--- config.mk ---
export PLATFORM = ihp-sg13g2
export DESIGN_NAME = alu_result_tx_ctrl
export DESIGN_NICKNAME = d
export VERILOG_FILES = /design/src/rtl/alu_result_tx_ctrl_pkg.sv /design/src/rtl/alu_result_tx_ctrl_word_hold_slot.sv /design/src/rtl/alu_result_tx_ctrl.sv
export SDC_FILE = /design/constraint.sdc
export NUM_CORES = 1
export LEC_CHECK = 0
export ABC_AREA = 1
export BUFFER_PORTS_ARGS = -buffer_cell sg13g2_buf_4
export CORE_ASPECT_RATIO = 1.25
export CORE_MARGIN = 20
export CORE_UTILIZATION = 47
export DETAILED_ROUTE_END_ITERATION = 10
export PLACE_DENSITY = 0.71
export RECOVER_POWER = 50
export SLEW_MARGIN = 20
export SYNTH_ARGS = -nofsm -noshare
export SYNTH_HDL_FRONTEND = slang
export SYNTH_HIERARCHICAL = 1
export SYNTH_SLANG_ARGS = --single-unit
export TNS_END_PERCENT = 50
--- constraint.sdc ---
create_clock -name CLK -period 2.8 [get_ports CLK]
set_clock_uncertainty 0.1 [all_clocks]
set_input_delay 0.28 -clock CLK [delete_from_list [all_inputs] [get_ports CLK]]
set_output_delay 0.28 -clock CLK [all_outputs]
set_load 0.1 [all_outputs]
--- src/rtl/alu_result_tx_ctrl_pkg.sv ---
// alu_result_tx_ctrl_pkg: shared widths and FSM encoding for the ALU result TX path
package alu_result_tx_ctrl_pkg;
   localparam int DATA_W_DEF = 8;
   localparam int WORD_W_DEF = 16;
   typedef enum logic [1:0] {
      IDLE    = 2'd0,
      SEND_B0 = 2'd1,
      SEND_B1 = 2'd2
   } state_t;
endpackage

--- src/rtl/alu_result_tx_ctrl_word_hold_slot.sv ---
// word_hold_slot: one word register with a valid flag; load wins over clear
module word_hold_slot #(
   parameter int W = 16
) (
   input  logic         CLK,
   input  logic         RST,
   input  logic         LOAD,
   input  logic         CLR,
   input  logic [W-1:0] D,
   output logic [W-1:0] Q,
   output logic         VALID
);
   // hold the word until reloaded; clearing only drops the valid flag
   always_ff @(posedge CLK) begin
      if (RST) begin
         Q     <= '0;
         VALID <= 1'b0;
      end else if (LOAD) begin
         Q     <= D;
         VALID <= 1'b1;
      end else if (CLR) begin
         VALID <= 1'b0;
      end
   end
endmodule

--- src/rtl/alu_result_tx_ctrl.sv ---
// alu_result_tx_ctrl: capture ALU results and send each as two bytes over valid/ready
module alu_result_tx_ctrl
   import alu_result_tx_ctrl_pkg::*;
#(
   parameter int DATA_W    = DATA_W_DEF,
   parameter int WORD_W    = WORD_W_DEF,
   parameter int LSB_FIRST = 1
) (
   input  logic              CLK,
   input  logic              RST,
   input  logic [WORD_W-1:0] ALU_OUT,
   input  logic              OUT_VALID,
   output logic [DATA_W-1:0] TX_DATA,
   output logic              TX_VALID,
   input  logic              TX_READY,
   output logic              BUSY,
   output logic              DROP
);
   localparam bit LSB = LSB_FIRST != 0;
   state_t state, state_nxt;
   logic hs, done, act_load, act_clr, pend_load, pend_clr, drop_nxt, busy_nxt;
   logic act_v, pend_v;
   logic [WORD_W-1:0] act_d, act_q, pend_q;
   logic [DATA_W-1:0] lo_byte, hi_byte;

   word_hold_slot #(.W(WORD_W)) u_act (
      .CLK(CLK), .RST(RST), .LOAD(act_load), .CLR(act_clr),
      .D(act_d), .Q(act_q), .VALID(act_v)
   );

   word_hold_slot #(.W(WORD_W)) u_pend (
      .CLK(CLK), .RST(RST), .LOAD(pend_load), .CLR(pend_clr),
      .D(ALU_OUT), .Q(pend_q), .VALID(pend_v)
   );

   assign hs      = TX_VALID && TX_READY;
   assign lo_byte = act_q[DATA_W-1:0];
   assign hi_byte = act_q[WORD_W-1:DATA_W];

   // state, busy and drop all update together on the clock edge
   always_ff @(posedge CLK) begin
      if (RST) begin
         state <= IDLE;
         BUSY  <= 1'b0;
         DROP  <= 1'b0;
      end else begin
         state <= state_nxt;
         BUSY  <= busy_nxt;
         DROP  <= drop_nxt;
      end
   end

   // slot control and next state; on word completion the pending word (else a new result) refills ACT
   always_comb begin
      done      = state == SEND_B1 && hs;
      act_load  = (state == IDLE && OUT_VALID) || (done && (pend_v || OUT_VALID));
      act_d     = (done && pend_v) ? pend_q : ALU_OUT;
      act_clr   = done && !pend_v && !OUT_VALID;
      pend_clr  = done && pend_v;
      pend_load = OUT_VALID && state != IDLE && (done ? pend_v : !pend_v);
      drop_nxt  = OUT_VALID && state != IDLE && pend_v && !done;
      state_nxt = state == IDLE    ? (OUT_VALID ? SEND_B0 : IDLE) :
                  state == SEND_B0 ? (hs ? SEND_B1 : SEND_B0) :
                  state == SEND_B1 ? (done ? (act_load ? SEND_B0 : IDLE) : SEND_B1) : IDLE;
      busy_nxt  = state_nxt != IDLE || pend_load || (pend_v && !pend_clr);
   end

   // byte mux: first byte in SEND_B0, the other in SEND_B1, zero when idle
   always_comb begin
      TX_VALID = state != IDLE && act_v;
      TX_DATA  = !TX_VALID ? '0 : ((state == SEND_B0) == LSB) ? lo_byte : hi_byte;
   end
endmodule

==> Word-level counts from Yosys, hierarchy flattened <==
Cells that the tools add are included.
{ "word_totals": {"inputBits": 20, "ff_bits": 38, "word_cells": 50, "output_inout_bits": 11} }
{ "classes": {"reduce_logical": 26, "n_eq_ne": 2, "mux": 15} }
{ "ops": {"columns": ["op", "n"], "rows": [
  ["$mux 16", 1],
  ["$mux 8", 2],
  ["$logic_and 1x1->1", 13],
  ["$mux 2", 5],
  ["$reduce_bool 2->1", 4],
  ["$mux 1", 7],
  ["$logic_not 1->1", 4],
  ["$logic_or 1x1->1", 4],
  ["$eq 2x1->1 const B", 1],
  ["$eq 2x2->1 const B", 1],
  ["$logic_not 2->1", 1]
]} }

==> Logic depth before layout (Yosys ltp) <==
Gate-level depths: netlist of run 1.
{ "logic_depth": {"ltp_word": 14, "ltp_mapped": 10, "depth_no_buf": 8} }

==> By module <==
The synthesis of run 1 kept the hierarchy.
{ "modules_own_cells": {"columns": ["mod", "area_each_um2", "cells_each", "instances", "seq_area_each_um2"], "rows": [
  ["word_hold_slot", 1589.4, 75, 2, 832.8],
  ["alu_result_tx_ctrl", 1032.4, 81, 1, 196.0]
]} }

==> Worst setup path before layout of run 1 <==
No wires, ideal clock.
{ "synth_path": {"path_kind": "register -> output", "start": "register state[0]", "end": "output port TX_DATA[0]", "arrival_time_ns": 1.344, "t_required_ns": 2.420, "n_path_buf": 1, "path_slack_ns": 1.076, "path_stages_with_launch": 6, "path_cell_list": "dfrbpq_1 nor2_1 nor2b_1 buf_2 o21ai_1 a21oi_1"} }
{ "synth_via": {"elab_chain_cells": 3, "elab_cells_between_ends": 5, "classes_between": "1 x eq/ne; 2 x mux; 2 x reduce/logical"} }
{ "synth_rtl": {"columns": ["item", "line", "rtl"], "rows": [
  ["start: declaration", "alu_result_tx_ctrl.sv:20", "state_t state, state_nxt;"],
  ["start signal: assignment", "alu_result_tx_ctrl.sv:47", "state <= state_nxt;"],
  ["$reduce_bool 2->1", "alu_result_tx_ctrl.sv:70", "TX_VALID = state != IDLE && act_v;"],
  ["$logic_and 1x1->1", "alu_result_tx_ctrl.sv:70", null],
  ["named net TX_VALID", "alu_result_tx_ctrl.sv:14", "output logic TX_VALID,"],
  ["$mux 8", "alu_result_tx_ctrl.sv:71", "TX_DATA = !TX_VALID ? '0 : ((state == SEND_B0) == LSB) ? lo_byte : hi_byte;"],
  ["end: declaration", "alu_result_tx_ctrl.sv:13", "output logic [DATA_W-1:0] TX_DATA,"]
]} }
The timed path passes the listed nets, and every way through them passes these cells.

==> Worst setup path in the final report of run 1 <==
{ "layout_path": {"start": "register state[1]", "end": "register u_pend.Q[7]"} }
{ "layout_via": {"elab_chain_cells": 6, "elab_cells_between_ends": 8, "classes_between": "1 x eq/ne; 1 x mux; 6 x reduce/logical"} }
{ "layout_rtl": {"columns": ["item", "line", "rtl"], "rows": [
  ["$reduce_bool 2->1", "alu_result_tx_ctrl.sv:60, alu_result_tx_ctrl.sv:70", null],
  ["$logic_and 1x1->1", "alu_result_tx_ctrl.sv:70", null],
  ["$logic_and 1x1->1", "alu_result_tx_ctrl.sv:36", "assign hs = TX_VALID && TX_READY;"],
  ["$logic_and 1x1->1", "alu_result_tx_ctrl.sv:55", "done = state == SEND_B1 && hs;"],
  ["$mux 1", "alu_result_tx_ctrl.sv:60", "pend_load = OUT_VALID && state != IDLE && (done ? pend_v : !pend_v);"],
  ["$logic_and 1x1->1 (*)", "alu_result_tx_ctrl.sv:60", null],
  ["named net pend_load", "alu_result_tx_ctrl.sv:21", "logic hs, done, act_load, act_clr, pend_load, pend_clr, drop_nxt, busy_nxt;"],
  ["end signal: assignment", "alu_result_tx_ctrl_word_hold_slot.sv:16", "Q <= '0;"],
  ["end signal: assignment", "alu_result_tx_ctrl_word_hold_slot.sv:19", "Q <= D;"],
  ["end: declaration", "alu_result_tx_ctrl_word_hold_slot.sv:10", "output logic [W-1:0] Q,"]
]} }
The timed path passes the listed nets; every way through them passes the cells marked *.
A chain may end at the register's enable or synchronous reset.

==> results of run 1 <==
[power by group]
group / internal, mW / switching, mW / total [mW]
Combinational: 0.0594 / 0.0959 / 0.155
Clock: 0.120 / 0.122 / 0.242
Sequential: 0.785 / 0.0152 / 0.800
[cell usage after synthesis, drive strengths merged (2+ instances only)]
cell	instances	share of area, %
a21oi	10	2.2
nor3	33	11
mux2	16	7.2
tiehi	3	0.52
nor2b	3	0.73
dfrbpq	38	44
buf	13	10
nand3	2	0.43
inv	19	4.0
o21ai	10	2.2
nand2	15	2.6
nor2	67	15
[worst reg2reg max path: cells and delay by family, from the launching register on]
family        cells  stage delay [ps]
flops             1              220
buf+inv           3              420
simple gates      5              980
[cells by family after synthesis]
family / share of synthesized area, %
flops: 44.2
buf+inv: 14.1
mux: 7.20
other cells: 0.517
simple gates: 29.6
compound gates: 4.31
[per-layer routing]
layer / wire length (um) / track usage (%)
Metal4: 329 / 0
Metal3: 2480 / 7.33
Metal2: 3540 / 14.9
Metal5: 0 / 0
[final timing paths]
path / end / slack [ps] / cells past startpoint
max: u_pend/Q[7]$_SDFFE_PP0P_ / 950 / 8
min reg2reg: u_act/Q[0]$_SDFFE_PP0P_ / 200 / 2
min: state[1]$_SDFF_PP0_ / 80 / 2
max reg2reg: u_pend/Q[7]$_SDFFE_PP0P_ / 950 / 8
[registers in the layout, indices dropped and copies added (netlist names)]
name and cells:
state 2, DROP 1, u_pend/VALID 1, u_act/Q 16, u_pend/Q 16, BUSY 1, u_act/VALID 1
[area by class of cell]
type                       instances  area share (%)
multi-input combinational        158            36.9
timing repair buffer              48            10.6
tie                               38            5.92
sequential                        38            40.0
clock buffer                       9            2.80
inverter                          19            3.62
clock inverter                     2           0.234
==> metrics.cfg, run 1 <==
[run_status]
outcome = completed

[sta]
drv_slew = 0
fmax_mhz = 541
finalHoldViolations = 0
setup_tns_ps = 0
rsz0062_at_grt = no
final.setup.worst_slack_ps = 952
max_slew_margin_pct = 80.0
fin_crit_ps = 1850
post-route-period-util_pct = 66.0
holdWs_ps = 82.3
setup_viol = 0
worst_pin_slew_ps = 500
drv_fanout = 0

[clock_tree]
numClockSinks = 38
clkLatencyLatePin_ps = 230
post-cts-setup-buffers = 0
htree_levels = 3
clk_pin_slew_ps = 40
cts_tree = built
root_buffer = buf_4
holdBufCountCts = 0
cts_resized = 0
clockBufferDepth = 2
cts_inserted_buffers = 9

[detailed_routing]
wl_per_cell_um = 20.4
drt-total-wl_um = 6360
first_pass_iters = 4
drcViolationCount = 0
antenna_left = 0
vias = 1608
drt_first_iter_violations = 101
viasPerCell = 5.15

[floorplanning]
start_util_pct = 48.8
tapCellCount = 0
coreArea_um2 = 8620
ios = 31
die_y_um = 146
placementRows = 27
die_area_um2 = 18200
die_width_um = 125

[placement]
hpwl_um = 5070
pre_cts_ws_ps = 814
io_buffers = 30
gp_congestion = 0.478
dpl_cell_area_um2 = 4600
placed_cells = 301

[worst_setup_path]
worstPathRequired_ps = 2800
timing.rr.start = state[1]$_SDFF_PP0_
cp-startpoint = state[1]$_SDFF_PP0_
end_kind = flip-flop
crit_top_cell = buf_1
path_cells = nand4_1 > nand2_1 > nor2b_1 > inv_16 > buf_1 > buf_1 > nor2_2 > nor3_2
crit_type = reg2reg
cp_max_fo = 8
critPathMaxStageDelay_ps = 450
worstPathArrival_ps = 1850
cp-start-kind = flip-flop
crit_buf_inv = 3
crit_path_top_delay_cell = nor2b_1
crit_family = simple AND/OR/NAND/NOR gates

[final_layout]
regArea_um2 = 1860
layout_common_cells = dfrbpq_1, tiehi, nor2_2
fin_cells = 312
num_antenna_cells = 0
fin_util_pct = 54.0
drive_above_1_share_pct = 30.4
stdcell_area_um2 = 4660
final_nets = 332
multi_input_area_um2 = 1720
fillCellCount = 506
area_growth_pct = 10.6

[run]
cap_violations = 0

[global_route]
antenna_found_initial = 0
grt_max_degree = 9
grt.overflow.total = 0
globalRouteTotalUtil_pct = 5.31
grt_pass1_wl_um = 10600
grt_pass1_vias = 1769

[logic_synthesis]
synth-seq-area-share_pct = 44.2
netlist_instances = 231
ys_ff_latch = 38
synth_ff_type = dfrbpq_1
ys_types = 24
synth_area_per_cell_um2 = 18.2
syn_area_um2 = 4210
synth_warnings = 5

[pwr]
p_per_area_nw_per_um2 = 257
power_mw = 1.20
leakage_nw = 268
peakVddDrop_mv = 1.61

[hold_path]
hold_start = RST
hold_class = in2reg

Power figures use the tool's default switching activity.
==> run 2, diff against run 1 <==
==> constraint.sdc (replaced) <==
create_clock -name CLK -period 1.9 [get_ports CLK]
set_clock_uncertainty 0.1 [all_clocks]
set_input_delay 0.19 -clock CLK [delete_from_list [all_inputs] [get_ports CLK]]
set_output_delay 0.19 -clock CLK [all_outputs]
set_load 0.1 [all_outputs]
==> metrics.cfg, run 2 (synthesis gave the netlist of run 1 again) <==
[run_status]
outcome = completed

[clock_tree]
cts_resized = 0  ; unchanged
htree_levels = 3  ; unchanged
clkLatencyLatePin_ps = 220  ; about the same
numClockSinks = 38  ; unchanged
root_buffer = buf_4
clk_pin_slew_ps = 40  ; about the same
cts_tree = built
cts_inserted_buffers = 9  ; unchanged
clockBufferDepth = 2  ; unchanged
post-cts-setup-buffers = 0  ; unchanged

[sta]
max_slew_margin_pct = 83.2  ; +3.1 points
finalHoldViolations = 0  ; unchanged
post-route-period-util_pct = 84.5  ; +18 points
final.setup.worst_slack_ps = 295  ; -657 ps
drv_slew = 0  ; unchanged
fin_crit_ps = 1600  ; -243 ps
setup_viol = 0  ; unchanged
fmax_mhz = 623  ; +15%
rsz0062_at_grt = no
setup_tns_ps = 0  ; unchanged
worst_pin_slew_ps = 422  ; -78.1 ps
drv_fanout = 0  ; unchanged

[final_layout]
fin_cells = 314  ; +0.64%
area_growth_pct = 12.9
drive_above_1_share_pct = 33.4  ; +3.0 points
largest_registers = u_act/Q: 16 flops, u_pend/Q: 16 flops, state: 2 flops
layout_common_cells = dfrbpq_1, tiehi, buf_4
final_nets = 334  ; +0.60%
num_antenna_cells = 0  ; unchanged

[pwr]
leakage_nw = 269  ; +0.17%
p_per_area_nw_per_um2 = 374  ; +45%
peakVddDrop_mv = 2.87  ; +78%

[global_route]
globalRouteTotalUtil_pct = 5.27  ; -0.044 points
grt_pass1_vias = 1786  ; +0.96%
grt.overflow.total = 0  ; unchanged
antenna_found_initial = 0  ; unchanged
grt_max_degree = 9  ; unchanged
grt_pass1_wl_um = 10700  ; +0.89%

[worst_setup_path]
crit_buf_inv = 2  ; -1
crit_family = simple AND/OR/NAND/NOR gates
crit_type = reg2reg
cp_max_fo = 8  ; unchanged
worstPathArrival_ps = 1600  ; -250 ps
cp-start-kind = flip-flop
critPathMaxStageDelay_ps = 250  ; -200 ps
worstPathRequired_ps = 1900  ; -900 ps
end_kind = flip-flop
path_cells = nand4_1 > nand2_1 > nor2b_1 > buf_1 > buf_2 > nor2_2 > nor3_2
crit_path_top_delay_cell = nand4_1

[detailed_routing]
drt-total-wl_um = 6460  ; +1.6%
drt_first_iter_violations = 50  ; -50%
drcViolationCount = 0  ; unchanged
viasPerCell = 5.13  ; -0.39%
vias = 1612  ; +0.25%
wl_metal3_um = 2650  ; +6.7%
metal4_wirelength_um = 122  ; -63%
first_pass_iters = 4  ; unchanged
wl_per_cell_um = 20.6  ; +0.94%
antenna_left = 0  ; unchanged
wl_metal2_um = 3690  ; +4.0%

[floorplanning]
placementRows = 27  ; unchanged
coreArea_um2 = 8620  ; unchanged
start_util_pct = 48.8  ; unchanged
tapCellCount = 0  ; unchanged
ios = 31  ; unchanged
die_y_um = 146  ; unchanged
die_area_um2 = 18200  ; unchanged
die_width_um = 125  ; unchanged

[placement]
hpwl_um = 5160  ; +1.8%
placed_cells = 302  ; +0.33%
io_buffers = 30  ; unchanged
pre_cts_ws_ps = 258  ; -556 ps
gp_congestion = 0.480  ; +0.29%

[hold_path]
hold_class = in2reg

[run]
cap_violations = 0  ; unchanged

-- run 2: cell types whose count changed in the layout (fill, tap and decap cells not counted) --
cell / before / now
buf_1: 28 / 20
buf_2: 0 / 1
buf_4: 29 / 36
buf_8: 0 / 1
dlygate4sd3_1: 0 / 1
nor2b_1: 3 / 2
nor2b_2: 0 / 1
-- run 2: area by class of cell --
type / instances / area (um2)
sequential: 38 / 1860
clock inverter: 2 / 10.9
inverter: 19 / 169
clock buffer: 9 / 131
multi-input combinational: 158 / 1720
timing repair buffer: 50 / 586
fill: 480 / 3870
tie: 38 / 276
-- run 2: path summary, 6_finish.rpt --
check,startpoint,endpoint,slack (ps),cells past startpoint
max reg2reg,state[1]$_SDFF_PP0_,u_pend/Q[11]$_SDFFE_PP0P_,300,7
min,ALU_OUT[12],u_pend/Q[12]$_SDFFE_PP0P_,40,3
min reg2reg,u_act/Q[7]$_SDFFE_PP0P_,u_act/Q[7]$_SDFFE_PP0P_,210,2
max,state[1]$_SDFF_PP0_,u_pend/Q[11]$_SDFFE_PP0P_,300,7
-- run 2: what timing repair did --
| action | CTS | global route |
|---|---|---|
| endpoints found under the setup margin | 0 | 0 |
| hold endpoints to repair | 0 | 1 |
| hold buffers | 0 | 1 |
-- run 2: where the power goes --
group | internal [mW] | switching, mW
sequential | 1.16 | 0.0246
combinational | 0.0934 | 0.142
clock | 0.177 | 0.184
total | 1.43 | 0.351
-- run 2: routing by layer --
layer,share of wire (%),global-route usage (%)
Metal5,0,0
Metal3,41,7.68
Metal4,1.9,0
Metal2,57,14.2
-- run 2: stage by stage --
| stage | cell area [um2] | util [%] | power [mW] | hold slack, ps |
|---|---|---|---|---|
| CTS | 4770 | 55.4 | 1.79 | 4.25 |
| floorplan | 4470 | - | 1.40 | 146 |
| finish | 4760 | 55.2 | 1.78 | 43.0 |
| detailed placement | 4630 | 53.7 | 1.43 | 198 |
| global route | 4760 | 55.2 | 1.84 | 29.2 |
| global placement | 4630 | 53.7 | 1.43 | 193 |
-- run 2: worst min-delay path: cells and delay by family --
family | cells | cell delay, ps
simple gates | 2 | 90
buf+inv | 1 | 60
==> run 3, diff against run 2 <==
--- a/config.mk
+++ b/config.mk
@@ -11,7 +11,7 @@
 export CORE_MARGIN = 20
 export CORE_UTILIZATION = 47
 export DETAILED_ROUTE_END_ITERATION = 10
-export PLACE_DENSITY = 0.71
+export PLACE_DENSITY = 0.73
 export RECOVER_POWER = 50
 export SLEW_MARGIN = 20
 export SYNTH_ARGS = -nofsm -noshare
==> constraint.sdc (replaced) <==
create_clock -name CLK -period 1.4 [get_ports CLK]
set_clock_uncertainty 0.1 [all_clocks]
set_input_delay 0.14 -clock CLK [delete_from_list [all_inputs] [get_ports CLK]]
set_output_delay 0.14 -clock CLK [all_outputs]
set_load 0.1 [all_outputs]
==> metrics.cfg, run 3 (synthesis gave the netlist of run 1 again) <==
[sta]
holdWs_ps = 13.9  ; -29.2 ps
worst_pin_slew_ps = 420  ; -1.75 ps
max_slew_margin_pct = 83.2  ; about the same
fmax_mhz = 764  ; +23%
drv_slew = 0  ; unchanged
final.setup.worst_slack_ps = 91.7  ; -203 ps
post-route-period-util_pct = 93.4  ; +9.0 points
fin_crit_ps = 1310  ; -297 ps
finalHoldViolations = 0  ; unchanged
drv_fanout = 0  ; unchanged
rsz0062_at_grt = no
setup_viol = 0  ; unchanged

[final_layout]
mostFrequentLayoutCell = tiehi
fin_cells = 335  ; +6.7%
layout_common_cells = tiehi, dfrbpq_1, nor2_1
num_antenna_cells = 0  ; unchanged
drive_above_1_share_pct = 35.5  ; +2.1 points
final_nets = 355  ; +6.3%
fillCellCount = 461  ; -4.0%
largest_registers = u_act/Q: 16 flops, u_pend/Q: 16 flops, state: 2 flops
fin_util_pct = 60.4  ; +5.3 points
stdcell_area_um2 = 5210  ; +9.5%
area_growth_pct = 23.7

[placement]
hpwl_um = 5070  ; -1.6%
dpl_cell_area_um2 = 4790  ; +3.4%
placed_cells = 306  ; +1.3%
pre_cts_ws_ps = 27.1  ; -231 ps
gp_congestion = 0.480  ; about the same
io_buffers = 30  ; unchanged

[clock_tree]
numClockSinks = 38  ; unchanged
clkLatencyLatePin_ps = 230  ; about the same
htree_levels = 3  ; unchanged
clk_pin_slew_ps = 40  ; about the same
cts_tree = built
root_buffer = buf_4
clockBufferDepth = 2  ; unchanged
cts_inserted_buffers = 9  ; unchanged

[floorplanning]
coreArea_um2 = 8620  ; unchanged
ios = 31  ; unchanged
start_util_pct = 48.8  ; unchanged
placementRows = 27  ; unchanged
die_width_um = 125  ; unchanged
die_area_um2 = 18200  ; unchanged
die_y_um = 146  ; unchanged
tapCellCount = 0  ; unchanged

[detailed_routing]
wl_per_cell_um = 20.2  ; -1.7%
drt_first_iter_violations = 65  ; +30%
antenna_left = 0  ; unchanged
viasPerCell = 5.03  ; -2.0%
drt-total-wl_um = 6770  ; +4.8%
drcViolationCount = 0  ; unchanged
vias = 1685  ; +4.5%
first_pass_iters = 4  ; unchanged

[worst_setup_path]
cp_max_fo = 8  ; unchanged
crit_top_cell = buf_2
critPathMaxStageDelay_ps = 210  ; -40 ps
cp-start-kind = flip-flop
timing.rr.start = u_act/VALID$_SDFFE_PP0P_
reg2reg_slack_ps = 90  ; -200 ps
crit_end = u_act/Q[7]$_SDFFE_PP0P_
cp-startpoint = u_act/VALID$_SDFFE_PP0P_
worstPathRequired_ps = 1400  ; -500 ps
path_cells = nand4_1 > buf_2 > nor2b_2 > buf_2 > mux2_1 > nor2_2 > nor3_2
end_kind = flip-flop
crit_path_top_delay_cell = dfrbpq_1
crit_type = reg2reg
r2r_cells = 7  ; unchanged
r2r_end = u_act/Q[7]$_SDFFE_PP0P_
worstPathArrival_ps = 1310  ; -290 ps

[run]
cap_violations = 0  ; unchanged

[hold_path]
hold_class = in2reg

[global_route]
grt.overflow.total = 0  ; unchanged
grt_max_degree = 9  ; unchanged
grt_pass1_wl_um = 10800  ; +0.74%
globalRouteTotalUtil_pct = 5.42  ; +0.16 points
antenna_found_initial = 0  ; unchanged
grt_pass1_vias = 1849  ; +3.5%

[pwr]
peakVddDrop_mv = 3.27  ; +14%
combPwrFrac_pct = 15.3  ; +2.1 points
power_frac_seq_pct = 65.0  ; -1.5 points
p_int_mw = 1.98  ; +39%
pwr-share-clk_pct = 19.7  ; -0.6 points
leakage_nw = 250  ; -7.1%
switching_power_uw = 484  ; +38%
swShare_pct = 19.6  ; -0.087 points
p_per_area_nw_per_um2 = 473  ; +27%

[run_status]
outcome = completed

-- run 3: cell count changes in the layout (fill, tap and decap cells not counted), sizes merged --
cell	delta
buf	+5
dlygate4sd3	+16
-- run 3: worst max-delay path: cells and delay by family (launching register included) --
| family | cells | cell delay [ps] |
|---|---|---|
| muxes | 1 | 190 |
| DFF | 1 | 210 |
| buffers and inverters | 2 | 310 |
| and+or+nand+nor | 4 | 370 |
-- run 3: worst min path at each step --
stage                         startpoint                        end  cells after the start
5_1_grt                      ALU_OUT[13]  u_pend/Q[13]$_SDFFE_PP0P_                      3
3_5_place_dp   u_pend/Q[10]$_SDFFE_PP0P_  u_pend/Q[10]$_SDFFE_PP0P_                      2
2_1_floorplan                        RST        state[1]$_SDFF_PP0_                      1
3_3_place_gp    u_pend/Q[5]$_SDFFE_PP0P_   u_pend/Q[5]$_SDFFE_PP0P_                      2
4_1_cts                      ALU_OUT[13]  u_pend/Q[13]$_SDFFE_PP0P_                      3
6_report                     ALU_OUT[13]  u_pend/Q[13]$_SDFFE_PP0P_                      3
-- run 3: through the flow --
step                total power, mW  setup TNS, ps
floorplan                      1.90           -736
global placement               1.96              0
detailed placement             1.97              0
CTS                            2.49              0
global route                   2.56              0
finish                         2.46              0
-- run 3: area by class of cell --
type                       count  area (um2)  area share (%)
clock buffer                   9         131            2.51
clock inverter                 2        10.9           0.209
inverter                      19         169            3.24
multi-input combinational    158        1730            33.2
sequential                    38        1860            35.8
tie                           38         276            5.29
timing repair buffer          71        1030            19.7
-- run 3: repair_timing --
| action | in CTS | in global routing |
|---|---|---|
| setup buffers | 0 | 1 |
| setup endpoints to repair | 9 | 23 |
| endpoints found under the hold margin | 16 | 0 |
| hold buffers | 17 | 0 |
| gates resized for setup | 2 | 11 |
| pin swaps | 0 | 1 |
-- run 3: metal layers --
layer | vias up | GRT usage (%) | routed length, um
Metal1 | 952 | - | -
Metal2 | 714 | 13.9 | 3880
Metal3 | 19 | 8.48 | 2780
Metal4 | 0 | 0 | 107
Metal5 | - | 0 | 0
-- run 3: power by group through the flow --
stage          Combinational (mW)  Sequential, mW  Clock, mW
6_report                    0.376            1.60      0.486
5_1_grt                     0.408            1.61      0.545
4_1_cts                     0.378            1.60      0.507
3_5_place_dp                0.346            1.62          0
3_3_place_gp                0.342            1.62          0
2_1_floorplan               0.274            1.63          0
